[src/rtl/dmem_line_adapter.sv]
// Data-side adapter: turns word-granular stall-unit requests into 128-bit Wishbone line
// transactions, with a one-line read buffer that answers repeated reads of the same line.
module dmem_line_adapter #(
   parameter int LINE_WIDTH  = 128,
   parameter int LADDR_WIDTH = 12,
   parameter bit BUF_ENABLE  = 1'b1
) (
   input  logic                   clk,
   input  logic                   rst_n,
   input  logic                   mem_read,
   input  logic                   mem_write,
   input  logic [LADDR_WIDTH-1:0] mem_address,
   input  logic [3:0]             line_offset,
   input  logic [1:0]             mem_byte_enable,
   input  logic [15:0]            mem_wdata,
   output logic                   mem_resp,
   output logic [15:0]            mem_rdata,
   output logic                   wb_cyc,
   output logic                   wb_stb,
   output logic                   wb_we,
   output logic [LADDR_WIDTH-1:0] wb_adr,
   output logic [LINE_WIDTH/8-1:0] wb_sel,
   output logic [LINE_WIDTH-1:0]  wb_dat_o,
   input  logic [LINE_WIDTH-1:0]  wb_dat_i,
   input  logic                   wb_ack
);

   localparam int WORDS = LINE_WIDTH / 16;
   localparam int BYTES = LINE_WIDTH / 8;

   typedef enum logic [1:0] {IDLE, RD_BUS, WR_BUS, RESP} state_t;

   state_t                 state;
   logic [2:0]             lat_word;
   logic                   buf_valid;
   logic [LADDR_WIDTH-1:0] buf_tag;
   logic [LINE_WIDTH-1:0]  buf_line;
   logic                   buf_hit;
   logic                   unused_offset_lsb;

   assign buf_hit           = BUF_ENABLE && buf_valid && (buf_tag == mem_address);
   assign unused_offset_lsb = line_offset[0];

   // The registered Wishbone outputs double as the latched copy of the request, so the
   // write merge into the buffer reuses wb_sel/wb_dat_o rather than separate registers.
   always_ff @(posedge clk or negedge rst_n) begin
      if (!rst_n) begin
         state     <= IDLE;
         lat_word  <= '0;
         buf_valid <= 1'b0;
         buf_tag   <= '0;
         buf_line  <= '0;
         mem_resp  <= 1'b0;
         mem_rdata <= '0;
         wb_cyc    <= 1'b0;
         wb_stb    <= 1'b0;
         wb_we     <= 1'b0;
         wb_adr    <= '0;
         wb_sel    <= '0;
         wb_dat_o  <= '0;
      end else begin
         mem_resp <= 1'b0;
         case (state)
            IDLE: begin
               if (mem_write) begin
                  lat_word <= line_offset[3:1];
                  wb_adr   <= mem_address;
                  wb_cyc   <= 1'b1;
                  wb_stb   <= 1'b1;
                  wb_we    <= 1'b1;
                  wb_sel   <= {{(BYTES-2){1'b0}}, mem_byte_enable} << {line_offset[3:1], 1'b0};
                  wb_dat_o <= {WORDS{mem_wdata}};
                  state    <= WR_BUS;
               end else if (mem_read && buf_hit) begin
                  mem_resp  <= 1'b1;
                  mem_rdata <= buf_line[{line_offset[3:1], 4'b0000} +: 16];
                  state     <= RESP;
               end else if (mem_read) begin
                  lat_word <= line_offset[3:1];
                  wb_adr   <= mem_address;
                  wb_cyc   <= 1'b1;
                  wb_stb   <= 1'b1;
                  wb_we    <= 1'b0;
                  wb_sel   <= '1;
                  state    <= RD_BUS;
               end
            end
            RD_BUS: begin
               if (wb_ack) begin
                  buf_line  <= wb_dat_i;
                  buf_tag   <= wb_adr;
                  buf_valid <= 1'b1;
                  mem_rdata <= wb_dat_i[{lat_word, 4'b0000} +: 16];
                  mem_resp  <= 1'b1;
                  wb_cyc    <= 1'b0;
                  wb_stb    <= 1'b0;
                  wb_sel    <= '0;
                  state     <= RESP;
               end
            end
            WR_BUS: begin
               if (wb_ack) begin
                  // Write-through: keep the buffered copy coherent with the bus line.
                  if (buf_valid && (buf_tag == wb_adr)) begin
                     for (int i = 0; i < BYTES; i++) begin
                        if (wb_sel[i]) buf_line[8*i +: 8] <= wb_dat_o[8*i +: 8];
                     end
                  end
                  mem_resp <= 1'b1;
                  wb_cyc   <= 1'b0;
                  wb_stb   <= 1'b0;
                  wb_we    <= 1'b0;
                  wb_sel   <= '0;
                  state    <= RESP;
               end
            end
            RESP:    state <= IDLE;
            default: state <= IDLE;
         endcase
      end
   end

endmodule
[config.mk]
export PLATFORM = ihp-sg13g2
export DESIGN_NAME = dmem_line_adapter
export DESIGN_NICKNAME = d
export VERILOG_FILES = /design/src/rtl/dmem_line_adapter.sv
export SDC_FILE = /design/constraint.sdc
export NUM_CORES = 1
export LEC_CHECK = 0
export ABC_CLOCK_PERIOD_IN_PS = 1400
export BUFFER_PORTS_ARGS = -buffer_cell sg13g2_buf_2
export CORE_MARGIN = 20
export CORE_UTILIZATION = 49
export DETAILED_ROUTE_END_ITERATION = 10
export HOLD_SLACK_MARGIN = 0.05
export PLACE_DENSITY = 0.88
export SLEW_MARGIN = 20
export SYNTH_ARGS = -nofsm -noshare
export SYNTH_HDL_FRONTEND = slang
export SYNTH_SLANG_ARGS = --single-unit
[constraint.sdc]
create_clock -name clk -period 1.4 [get_ports clk]
set_clock_uncertainty 0.15 [all_clocks]
set_input_delay 0.07 -clock clk [delete_from_list [all_inputs] [get_ports clk]]
set_output_delay 0.07 -clock clk [all_outputs]
set_load 0.02 [all_outputs]
==> results.toml, run 1 <==
[sta]
timing.final.crit_share = 1.11
setup_slack_after_layout_ns = -0.155
timing.final.max_slew_violations = 0
report.final.hold_viol_count = 0
timing.final.crit_period_ns = 1.55
worst_pin_slew_ns = 0.289
finalSetupViolations = 175
timing.max_slew.rel_slack = 0.885
fanout_violations = 0
rsz0062_at_grt = "yes"
clock.fmax_mhz = 643
setup_tns_ns = -16.15

[synth]
syn-cell-area_sq_mm = 0.0218
synth-seq-cells = 209
synth_cells = 1035
synth.yosys.seq_area_share = 0.469
syn-mean-instance-area_sq_um = 21.1
yosys_warnings = 1
synthesis.nets = 1202
unique_masters_post_synth = 27

[critical_path]
timing.critical_path.max_delay_family = "simple AND/OR/NAND/NOR gates"
worst_r2r_endpoint = "buf_line[14]$_DFFE_PN0P_"
cp_data_required_time_ns = 1.43
cp_slowest_stage_delay_ns = 0.22
cp.buffers_inverters = 3
timing.critical_path.depth = 8
crit_path_frequent_cell = "sg13g2_buf_8"
timing.setup.critical_path_class = "reg2reg"
worstSetupStartpoint = "wb_adr[10]$_DFFE_PN0P_"
timing.critical_path.to = "buf_line[14]$_DFFE_PN0P_"
worst-path-max-fanout = 6
critical_path_end_type = "flop"
ff2ff_setup_slack_ns = -0.15
worstPathArrival_ns = 1.58
timing.critical_path.slowest_stage_cell = "sg13g2_nor4_2"
worst_setup_path_start_kind = "flop"
regToRegStartpoint = "wb_adr[10]$_DFFE_PN0P_"
number_of_cells_traversed_by_the_worst_register_to_register_path = 8
timing.critical_path.cells = "xnor2_1, nand4_1, nor4_2, buf_8, buf_16, a21oi_2, buf_8, mux2_2"

[floorplanning]
die_h_um = 251
row_cnt = 55
initial_utilization = 0.498
die_width_um = 251
number_of_primary_i_o_pins = 343
well_tap_count = 0
core_region_area_sq_mm = 0.0438
die-area_sq_mm = 0.0630

[cells_and_area]
multi_input_area_sq_mm = 0.00980
commonest_non_fill_non_tap_cell_in_the_layout = "sg13g2_buf_2"
final_instance_area_sq_mm = 0.0299
final_util = 0.683
area.growth.synth_to_final_pct = 37.1
filler_cell_count = 1793
drive_gt1_frac = 0.326
diode_insertion_count_for_antenna_repair = 0
mostFrequentLayoutCells = "sg13g2_buf_2 (381), sg13g2_dfrbpq_1 (188), sg13g2_mux2_1 (186)"
final_net_count = 1763
regArea_sq_mm = 0.0103

[placement]
numPortBuffers = 341
post_dp_cell_area_sq_mm = 0.0255
dp_hpwl_um = 46900
routabilityCongestion = 0.527

[status]
outcome = "finished, violations left"
failed_checks = "negative setup slack"

[pwr]
power.share.switching = 0.315
portion_of_total_power_attributed_to_the_clock_network = 0.155
seq_power_share = 0.416
net-switching-power_w = 0.0104
irDropWorstVdd_v = 0.0194
power-per-cell-area_mw_per_mm2 = 1100
internal_power_w = 0.0226
power.share.combinational = 0.429
p_leak_nw = 1190

[job]
max_cap_viol_count = 0

[clock_network]
worstSkewPairLatency_ns = 0.31
clk_pin_slew_worst_paths_ns = 0.03
cts-htree-levels = 2
cts_tree = "built"
clock_tree.root_cell = "sg13g2_buf_8"
cts_buffer_depth = 3
cts_made_buffers = 32
clock-sinks = 209

[global_route]
grt_antenna_before_repair = 1
first_pass_grt_wire_length_um = 96200
grt-ovfl-total = 0
grtUsageTotal = 0.139
grt_max_degree = 9
first_global_vias = 11000

[drt]
vias_per_cell = 6.92
routed_wire_length_per_instance_um = 43.1
antenna_left = 0
dr.pass1.iters = 4
drt_wl_total_um = 68800
detailroute.via_count = 11000
remaining_drc_errors = 0
first_iter_violations = 976

[min_path]
min_path_type = "in2reg"
-- worst min-delay path: stages --
cell and delay (ns):
sg13g2_buf_2 0.15, sg13g2_buf_1 0.15, sg13g2_mux2_1 0.13
-- state kept, by name, summed over array words and instances, names as in the netlist, 2 cells and up --
| register | flops |
|---|---|
| wb_sel | 16 |
| buf_tag | 12 |
| state | 2 |
| buf_line | 128 |
| wb_adr | 12 |
| lat_word | 3 |
| wb_dat_o | 16 |
| mem_rdata | 16 |
-- final cells by class --
| class | count | share of cell area |
|---|---|---|
| clock buffer | 34 | 0.0479 |
| clock inverter | 1 | 0.000182 |
| inverter | 3 | 0.000546 |
| multi-input combinational | 617 | 0.328 |
| sequential | 209 | 0.344 |
| timing repair buffer | 733 | 0.280 |
-- per-layer routing --
metal	global-route usage	vias up	routed length [um]
Metal1	-	4971	-
Metal2	0.366	5409	35600
Metal3	0.192	660	27000
Metal4	0.0201	8	6170
Metal5	0	-	17
-- power by group through the flow --
stage | Sequential, W | Clock [W] | Combinational, W
3_3_place_gp | 0.0134 | 0 | 0.0127
5_1_grt | 0.0139 | 0.00529 | 0.0149
6_report | 0.0137 | 0.00511 | 0.0142
4_1_cts | 0.0136 | 0.00502 | 0.0137
2_1_floorplan | 0.0137 | 0 | 0.00839
3_5_place_dp | 0.0136 | 0 | 0.0131
-- cells in the mapped netlist, drive strengths merged --
library cell  instances  area share
nor3                 16      0.0067
a21o                130       0.076
a22oi                16      0.0080
mux2                187        0.16
or2                   2     0.00083
nand4                 5      0.0025
mux4                 64        0.11
and2                 16      0.0067
nand2b               15      0.0062
nor2b                 4      0.0018
nor2                 72       0.024
nand2                19      0.0063
a21oi                18       0.010
nand3                 6      0.0025
buf                 206       0.083
xnor2                24       0.016
o21ai                 5      0.0021
nor4                 18       0.010
dfrbpq              209        0.47
inv                   3     0.00075
-- through the flow --
stage                     worst slack (ns)  std cells  hold slack [ns]  total power (W)
final                               -0.155       1597           0.0749           0.0330
after global routing                -0.223       1597           0.0660           0.0341
after CTS                           -0.118       1594           0.0517           0.0323
after detailed placement            -0.193       1392            0.114           0.0267
after global placement              -0.143       1391            0.113           0.0262
after floorplan                    -0.0849       1035           0.0170           0.0221
-- cell families (layout without fill, tap and decap cells) --
family                    after synthesis  in the layout  share of synthesized area
muxes                                 251            251                      0.267
buffers and inverters                 209            771                     0.0841
and+or+nand+nor                       173            173                     0.0675
AOI/OAI and AO/OA                     169            169                     0.0957
xor gates and xnor gates               24             24                     0.0160
DFF                                   209            209                      0.469
-- worst min-delay path by stage --
stage / startpoint / to / cells after the start
global placement: mem_wdata[9] / wb_dat_o[121]$_DFFE_PN0P_ / 2
CTS: line_offset[2] / lat_word[1]$_DFFE_PN0P_ / 3
detailed placement: mem_wdata[0] / wb_dat_o[112]$_DFFE_PN0P_ / 2
finish: line_offset[2] / lat_word[1]$_DFFE_PN0P_ / 3
global route: line_offset[2] / lat_word[1]$_DFFE_PN0P_ / 3
floorplan: rst_n / buf_line[0]$_DFFE_PN0P_ / 0
-- repair_timing --
item	in CTS	in global routing
resized for setup	22	16
endpoints found under the hold margin	186	0
hold buffers	163	0
setup buffers	4	4
endpoints found under the setup margin	176	185
pin swaps	13	11
No activity file was read; power rests on OpenSTA's default activity.
==> inputs of run 2 (changes only) <==
--- a/config.mk
+++ b/config.mk
@@ -5,14 +5,15 @@
 export SDC_FILE = /design/constraint.sdc
 export NUM_CORES = 1
 export LEC_CHECK = 0
+export ABC_AREA = 1
 export ABC_CLOCK_PERIOD_IN_PS = 1400
 export BUFFER_PORTS_ARGS = -buffer_cell sg13g2_buf_2
 export CORE_MARGIN = 20
-export CORE_UTILIZATION = 49
+export CORE_UTILIZATION = 51
 export DETAILED_ROUTE_END_ITERATION = 10
 export HOLD_SLACK_MARGIN = 0.05
-export PLACE_DENSITY = 0.88
-export SLEW_MARGIN = 20
+export PLACE_DENSITY = 0.89
+export SLEW_MARGIN = 5
 export SYNTH_ARGS = -nofsm -noshare
 export SYNTH_HDL_FRONTEND = slang
 export SYNTH_SLANG_ARGS = --single-unit
==> run 2 against run 1 <==
Net effect:
- the flow still finishes with violations (negative setup slack)
- worst setup slack got worse by 0.28 ns
- hold slack improved by 0.065 ns
- wire length increased by 61%
- fmax decreased by 15%
- core utilization increased by 7.1 points
- first-iteration DRC count increased to 3.7 times the previous value
- non-clock buffer count increased by 185
- global-route usage increased by 3.9 points
- combinational power increased by 56%
- largest cell class is now multi-input combinational cells
- largest power group unchanged
- highest routed layer unchanged
==> results.toml, run 2 <==
[status]
outcome = "finished, violations left"
failed_checks = "negative setup slack"

[placement]
post_dp_cell_area_sq_mm = 0.0293
routabilityCongestion = 0.645
dp_hpwl_um = 62600
dpl.cell_count = 2374
pre_cts_setup_slack_ns = -0.285
numPortBuffers = 341

[sta]
timing.max_slew.rel_slack = 0.865
timing.final.max_slew_violations = 0
timing.final.crit_share = 1.31
worst_pin_slew_ns = 0.339
setup_tns_ns = -52.33
clock.fmax_mhz = 544
finalSetupViolations = 181
report.final.hold_viol_count = 0
timing.final.crit_period_ns = 1.84
setup_slack_after_layout_ns = -0.437
rsz0062_at_grt = "yes"
fanout_violations = 0

[synth]
netlist.area_leader.share = 0.414
synth-seq-cells = 209
synth_flop_cell = "sg13g2_dfrbpq_1"
synthMostInstantiatedCell = "sg13g2_nand2_1"
synth_area_leader_cell = "sg13g2_dfrbpq_1"
synth_cells = 1921
syn-mean-instance-area_sq_um = 12.9
synth.yosys.seq_area_share = 0.414
synth.area.top_cells = "sg13g2_dfrbpq_1 (41%), sg13g2_nand2_1 (13%), sg13g2_o21ai_1 (7.7%)"
synthesis.nets = 2088
unique_masters_post_synth = 28
syn-cell-area_sq_mm = 0.0247
yosys-top-cells-count = "sg13g2_nand2_1 (437), sg13g2_o21ai_1 (210), sg13g2_dfrbpq_1 (209)"
yosys_warnings = 1

[cells_and_area]
filler_cell_count = 1533
mostFrequentLayoutCells = "sg13g2_buf_2 (419), sg13g2_nand2_1 (256), sg13g2_o21ai_1 (210)"
drive_gt1_frac = 0.314
commonest_non_fill_non_tap_cell_in_the_layout = "sg13g2_buf_2"
largest_register_ff_count = 128
regArea_sq_mm = 0.0103
final_instance_area_sq_mm = 0.0357
max_flop_register = "buf_line"
area.growth.synth_to_final_pct = 44.3
multi_input_area_sq_mm = 0.0118
final_cells = 2611
diode_insertion_count_for_antenna_repair = 0
final_net_count = 2777

[drt]
first_iter_violations = 3602
dr.pass1.iters = 7
routed_wire_length_per_instance_um = 42.5
vias_per_cell = 7.82
drt_wl_total_um = 111000
antenna_left = 0
detailroute.via_count = 20400
remaining_drc_errors = 0

[floorplanning]
die_h_um = 260
core_region_area_sq_mm = 0.0474
row_cnt = 57
well_tap_count = 0
initial_utilization = 0.522
number_of_primary_i_o_pins = 343
die_width_um = 260
die-area_sq_mm = 0.0677

[global_route]
grt_max_degree = 9
grtUsageTotal = 0.179
grt-ovfl-total = 0
first_global_vias = 17800
grt_antenna_before_repair = 0
first_pass_grt_wire_length_um = 138000

[critical_path]
cp_slowest_stage_delay_ns = 0.21
crit_path_frequent_cell = "sg13g2_nand2_2"
timing.critical_path.max_delay_family = "buffers and inverters"
worstPathArrival_ns = 1.86
critical_path_end_type = "flop"
ff2ff_setup_slack_ns = -0.44
worst_setup_path_start_kind = "flop"
cp.buffers_inverters = 5
timing.critical_path.slowest_stage_cell = "sg13g2_dfrbpq_2"
timing.setup.critical_path_class = "reg2reg"
worst-path-max-fanout = 8
cp_data_required_time_ns = 1.43
timing.critical_path.cells = "inv_2, nor2_2, nor2_1, o21ai_1, buf_1, nand2_2, buf_4, buf_2, nand3_1, buf_2, nand2_2, nand2_2"

[pwr]
power-per-cell-area_mw_per_mm2 = 1140
p_leak_nw = 1180
irDropWorstVdd_v = 0.0274
power.total_w = 0.0408

[clock_network]
worstSkewPairLatency_ns = 0.31
cts_tree = "built"
clk_pin_slew_worst_paths_ns = 0.03
clock_tree.root_cell = "sg13g2_buf_8"
cts-htree-levels = 2
cts_made_buffers = 32
cts_buffer_depth = 3
clock-sinks = 209

[job]
max_cap_viol_count = 0

[min_path]
min_path_type = "reg2reg"
## run 2: what timing repair did
item	in CTS	in global routing
pin swaps	44	50
endpoints found under the setup margin	168	188
hold buffers	163	0
setup buffers	20	22
endpoints found under the hold margin	181	0
gates resized for setup	143	212
## run 2: area by class of cell
cell class,instances,share of cell area
Clock buffer,34,0.0401
Multi-Input combinational cell,1244,0.330
Sequential cell,209,0.287
Inverter,205,0.0321
Timing Repair Buffer,918,0.310
Clock inverter,1,0.000152
## run 2: power by group
part / internal [W] / total (W) / switching (W)
logic: 0.00885 / 0.0222 / 0.0133
registers: 0.0119 / 0.0134 / 0.00145
clock network: 0.00326 / 0.00520 / 0.00194
total: 0.0241 / 0.0408 / 0.0167
## run 2: metrics by stage
stage          hold WS [ns]  utilization
3_5_place_dp         0.0974        0.619
5_1_grt               0.145        0.754
6_report              0.140        0.754
4_1_cts              0.0767        0.724
3_3_place_gp         0.0975        0.619
2_1_floorplan        0.0170            -
## run 2: cells by family (layout without fill, tap and decap cells)
| logic type | after synthesis | after routing | share of synthesized area |
|---|---|---|---|
| buf+inv | 468 | 1158 | 0.140 |
| xor+xnor | 13 | 13 | 0.00763 |
| simple gates | 820 | 820 | 0.276 |
| mux | 18 | 18 | 0.0132 |
| compound gates | 393 | 393 | 0.150 |
| flops | 209 | 209 | 0.414 |
## run 2: final timing paths
kind | start | endpoint | cells after the start
worst max-delay path | state[0]$_DFFE_PN0P_ | buf_line[54]$_DFFE_PN0P_ | 12
worst min-delay path | buf_line[39]$_DFFE_PN0P_ | buf_line[39]$_DFFE_PN0P_ | 2
worst max register to register | state[0]$_DFFE_PN0P_ | buf_line[54]$_DFFE_PN0P_ | 12
worst min register to register | buf_line[39]$_DFFE_PN0P_ | buf_line[39]$_DFFE_PN0P_ | 2
max in group asynchronous | rst_n | buf_line[98]$_DFFE_PN0P_ | 4
min in group asynchronous | rst_n | buf_line[118]$_DFFE_PN0P_ | 2
## run 2: metal layers
layer	GRT usage	wire, um	vias up	share of wire
Metal1	-	-	7793	-
Metal2	0.407	40100	9085	0.36
Metal3	0.251	41400	3029	0.37
Metal4	0.0815	27100	505	0.24
Metal5	0.00187	2410	-	0.022
## run 2: worst reg2reg max path: cells and delay by family, from the launching register on
kind | cells | stage delay, ns
AND/OR/NAND/NOR | 6 | 0.58
flip-flops | 1 | 0.21
buffers and inverters | 5 | 0.58
AO/OA/AOI/OAI | 1 | 0.17
==> inputs of run 3 (changes only) <==
--- a/config.mk
+++ b/config.mk
@@ -6,13 +6,14 @@
 export NUM_CORES = 1
 export LEC_CHECK = 0
 export ABC_AREA = 1
-export ABC_CLOCK_PERIOD_IN_PS = 1400
+export ABC_CLOCK_PERIOD_IN_PS = 1900
 export BUFFER_PORTS_ARGS = -buffer_cell sg13g2_buf_2
 export CORE_MARGIN = 20
-export CORE_UTILIZATION = 51
+export CORE_UTILIZATION = 56
 export DETAILED_ROUTE_END_ITERATION = 10
 export HOLD_SLACK_MARGIN = 0.05
-export PLACE_DENSITY = 0.89
+export PLACE_DENSITY = 0.93
+export RECOVER_POWER = 50
 export SLEW_MARGIN = 5
 export SYNTH_ARGS = -nofsm -noshare
 export SYNTH_HDL_FRONTEND = slang
==> constraint.sdc (replaced) <==
create_clock -name clk -period 1.9 [get_ports clk]
set_clock_uncertainty 0.15 [all_clocks]
set_input_delay 0.095 -clock clk [delete_from_list [all_inputs] [get_ports clk]]
set_output_delay 0.095 -clock clk [all_outputs]
set_load 0.02 [all_outputs]
==> run 3 against run 2 <==
Net effect:
- the run still ends with negative setup slack unresolved
- largest cell class unchanged
- global-route usage grew 0.19 points
- combinational power shrank 47%
- design area shrank 11%
- die area shrank 7.6%
- sequential power shrank 27%
==> results.toml, run 3 (same netlist as run 2, synthesis figures left out) <==
[status]
outcome = "finished, violations left"
failed_checks = "negative setup slack"

[global_route]
grt_max_degree = 9
grtUsageTotal = 0.181
first_global_vias = 16500
first_pass_grt_wire_length_um = 127000
grt_antenna_before_repair = 0
grt-ovfl-total = 0

[critical_path]
worst_r2r_endpoint = "buf_line[126]$_DFFE_PN0P_"
cp_data_required_time_ns = 1.93
critical_path_end_type = "flop"
worstPathArrival_ns = 1.96
timing.setup.critical_path_class = "reg2reg"
worst-path-max-fanout = 8
regToRegStartpoint = "buf_tag[2]$_DFFE_PN0P_"
ff2ff_setup_slack_ns = -0.03
number_of_cells_traversed_by_the_worst_register_to_register_path = 14
worstSetupStartpoint = "buf_tag[2]$_DFFE_PN0P_"
worst_setup_path_start_kind = "flop"

[min_path]
worstHoldEndpoint = "lat_word[2]$_DFFE_PN0P_"
hold_start = "line_offset[3]"
min_path_type = "in2reg"
worstHoldPathCells = 4

[pwr]
power.total_w = 0.0252
irDropWorstVdd_v = 0.0161
p_leak_nw = 1000
power-per-cell-area_mw_per_mm2 = 793

[sta]
timing.final.crit_period_ns = 1.93
worst_pin_slew_ns = 0.389
finalSetupViolations = 2
rsz0062_at_grt = "yes"
timing.max_slew.rel_slack = 0.845
report.final.hold_viol_count = 0
clock.fmax_mhz = 519
fanout_violations = 0
timing.final.max_slew_violations = 0
timing.final.crit_share = 1.01
setup_slack_after_layout_ns = -0.0255

[cells_and_area]
largest_register_ff_count = 128
max_flop_register = "buf_line"
mostFrequentLayoutCells = "sg13g2_nand2_1 (431), sg13g2_buf_1 (338), sg13g2_buf_2 (278)"
drive_gt1_frac = 0.146
area.growth.synth_to_final_pct = 28.7
commonest_non_fill_non_tap_cell_in_the_layout = "sg13g2_nand2_1"
diode_insertion_count_for_antenna_repair = 0
final_net_count = 2655
multi_input_area_sq_mm = 0.0111
regArea_sq_mm = 0.0102
filler_cell_count = 1604

[floorplanning]
die-area_sq_mm = 0.0626
die_width_um = 250
row_cnt = 54
core_region_area_sq_mm = 0.0428
die_h_um = 250
number_of_primary_i_o_pins = 343
well_tap_count = 0
initial_utilization = 0.578

[clock_network]
clock-sinks = 209
cts_tree = "built"
clk_pin_slew_worst_paths_ns = 0.03
cts_buffer_depth = 3
worstSkewPairLatency_ns = 0.31
clock_tree.root_cell = "sg13g2_buf_8"
cts-htree-levels = 2
cts_made_buffers = 32

[drt]
dr.pass1.iters = 6
remaining_drc_errors = 0
antenna_left = 0
first_iter_violations = 2878
vias_per_cell = 7.43
routed_wire_length_per_instance_um = 37.2
detailroute.via_count = 18500
drt_wl_total_um = 92500

[job]
max_cap_viol_count = 0

[placement]
routabilityCongestion = 0.645
dp_hpwl_um = 59400
pre_cts_setup_slack_ns = -0.152
numPortBuffers = 341
[run 3: cell types whose count changed in the layout (fill, tap and decap cells not counted), sizes merged]
cell         before  now
dlygate4sd3     163  161
buf             789  669
[run 3: critical path: stages (launching register included)]
cell	delay, ns
sg13g2_dfrbpq_2	0.21
sg13g2_inv_2	0.07
sg13g2_nand2_1	0.06
sg13g2_nand2_1	0.10
sg13g2_nor2_2	0.11
sg13g2_nand2_1	0.07
sg13g2_nor2_1	0.09
sg13g2_nand2_2	0.08
sg13g2_nand2_2	0.07
sg13g2_buf_8	0.09
sg13g2_buf_4	0.12
sg13g2_buf_4	0.13
sg13g2_buf_4	0.12
sg13g2_nand4_1	0.24
sg13g2_nand2_2	0.09
[run 3: layer usage]
layer,GRT usage,wire length [um]
Metal3,0.250,35100
Metal2,0.423,36400
Metal4,0.0733,19300
Metal5,0.00323,1700
[run 3: worst max-delay path by stage]
stage	end	slack, ns
finish	buf_line[126]$_DFFE_PN0P_	-0.03
global route	buf_line[94]$_DFFE_PN0P_	-0.05
CTS	buf_line[62]$_DFFE_PN0P_	0.04
detailed placement	buf_line[62]$_DFFE_PN0P_	-0.15
global placement	buf_line[0]$_DFFE_PN0P_	0.13
floorplan	buf_line[122]$_DFFE_PN0P_	0.52
[run 3: what timing repair did]
action / 4_1_cts / 5_1_grt
gates resized for setup: 3 / 40
hold endpoints to repair: 174 / 0
setup endpoints to repair: 52 / 159
pin swaps: 0 / 8
hold buffers: 161 / 0
setup buffers: 0 / 19
[run 3: where the power goes]
part	switching (W)	internal (W)
clock network	0.00139	0.00240
registers	0.000952	0.00878
logic	0.00789	0.00383
total	0.0102	0.0150
[run 3: cell type report]
type                            count  share of cell area
Clock inverter                      1            0.000171
Sequential cell                   209               0.322
Multi-Input combinational cell   1244               0.348
Clock buffer                       34              0.0450
Timing Repair Buffer              796               0.249
Inverter                          205              0.0356
[run 3: through the flow]
step / hold WS, ns / cells / util / cell area, sq um / TNS, ns
after global routing: 0.0830 / 2489 / 0.744 / 31800 / -0.263
after detailed placement: 0.122 / 2275 / 0.646 / 27700 / -3.18
after floorplan: 0.0420 / 1921 / - / 24700 / 0
final: 0.0834 / 2489 / 0.744 / 31800 / -0.0424
after global placement: 0.123 / 2274 / 0.646 / 27600 / 0
after CTS: 0.0565 / 2471 / 0.741 / 31700 / 0
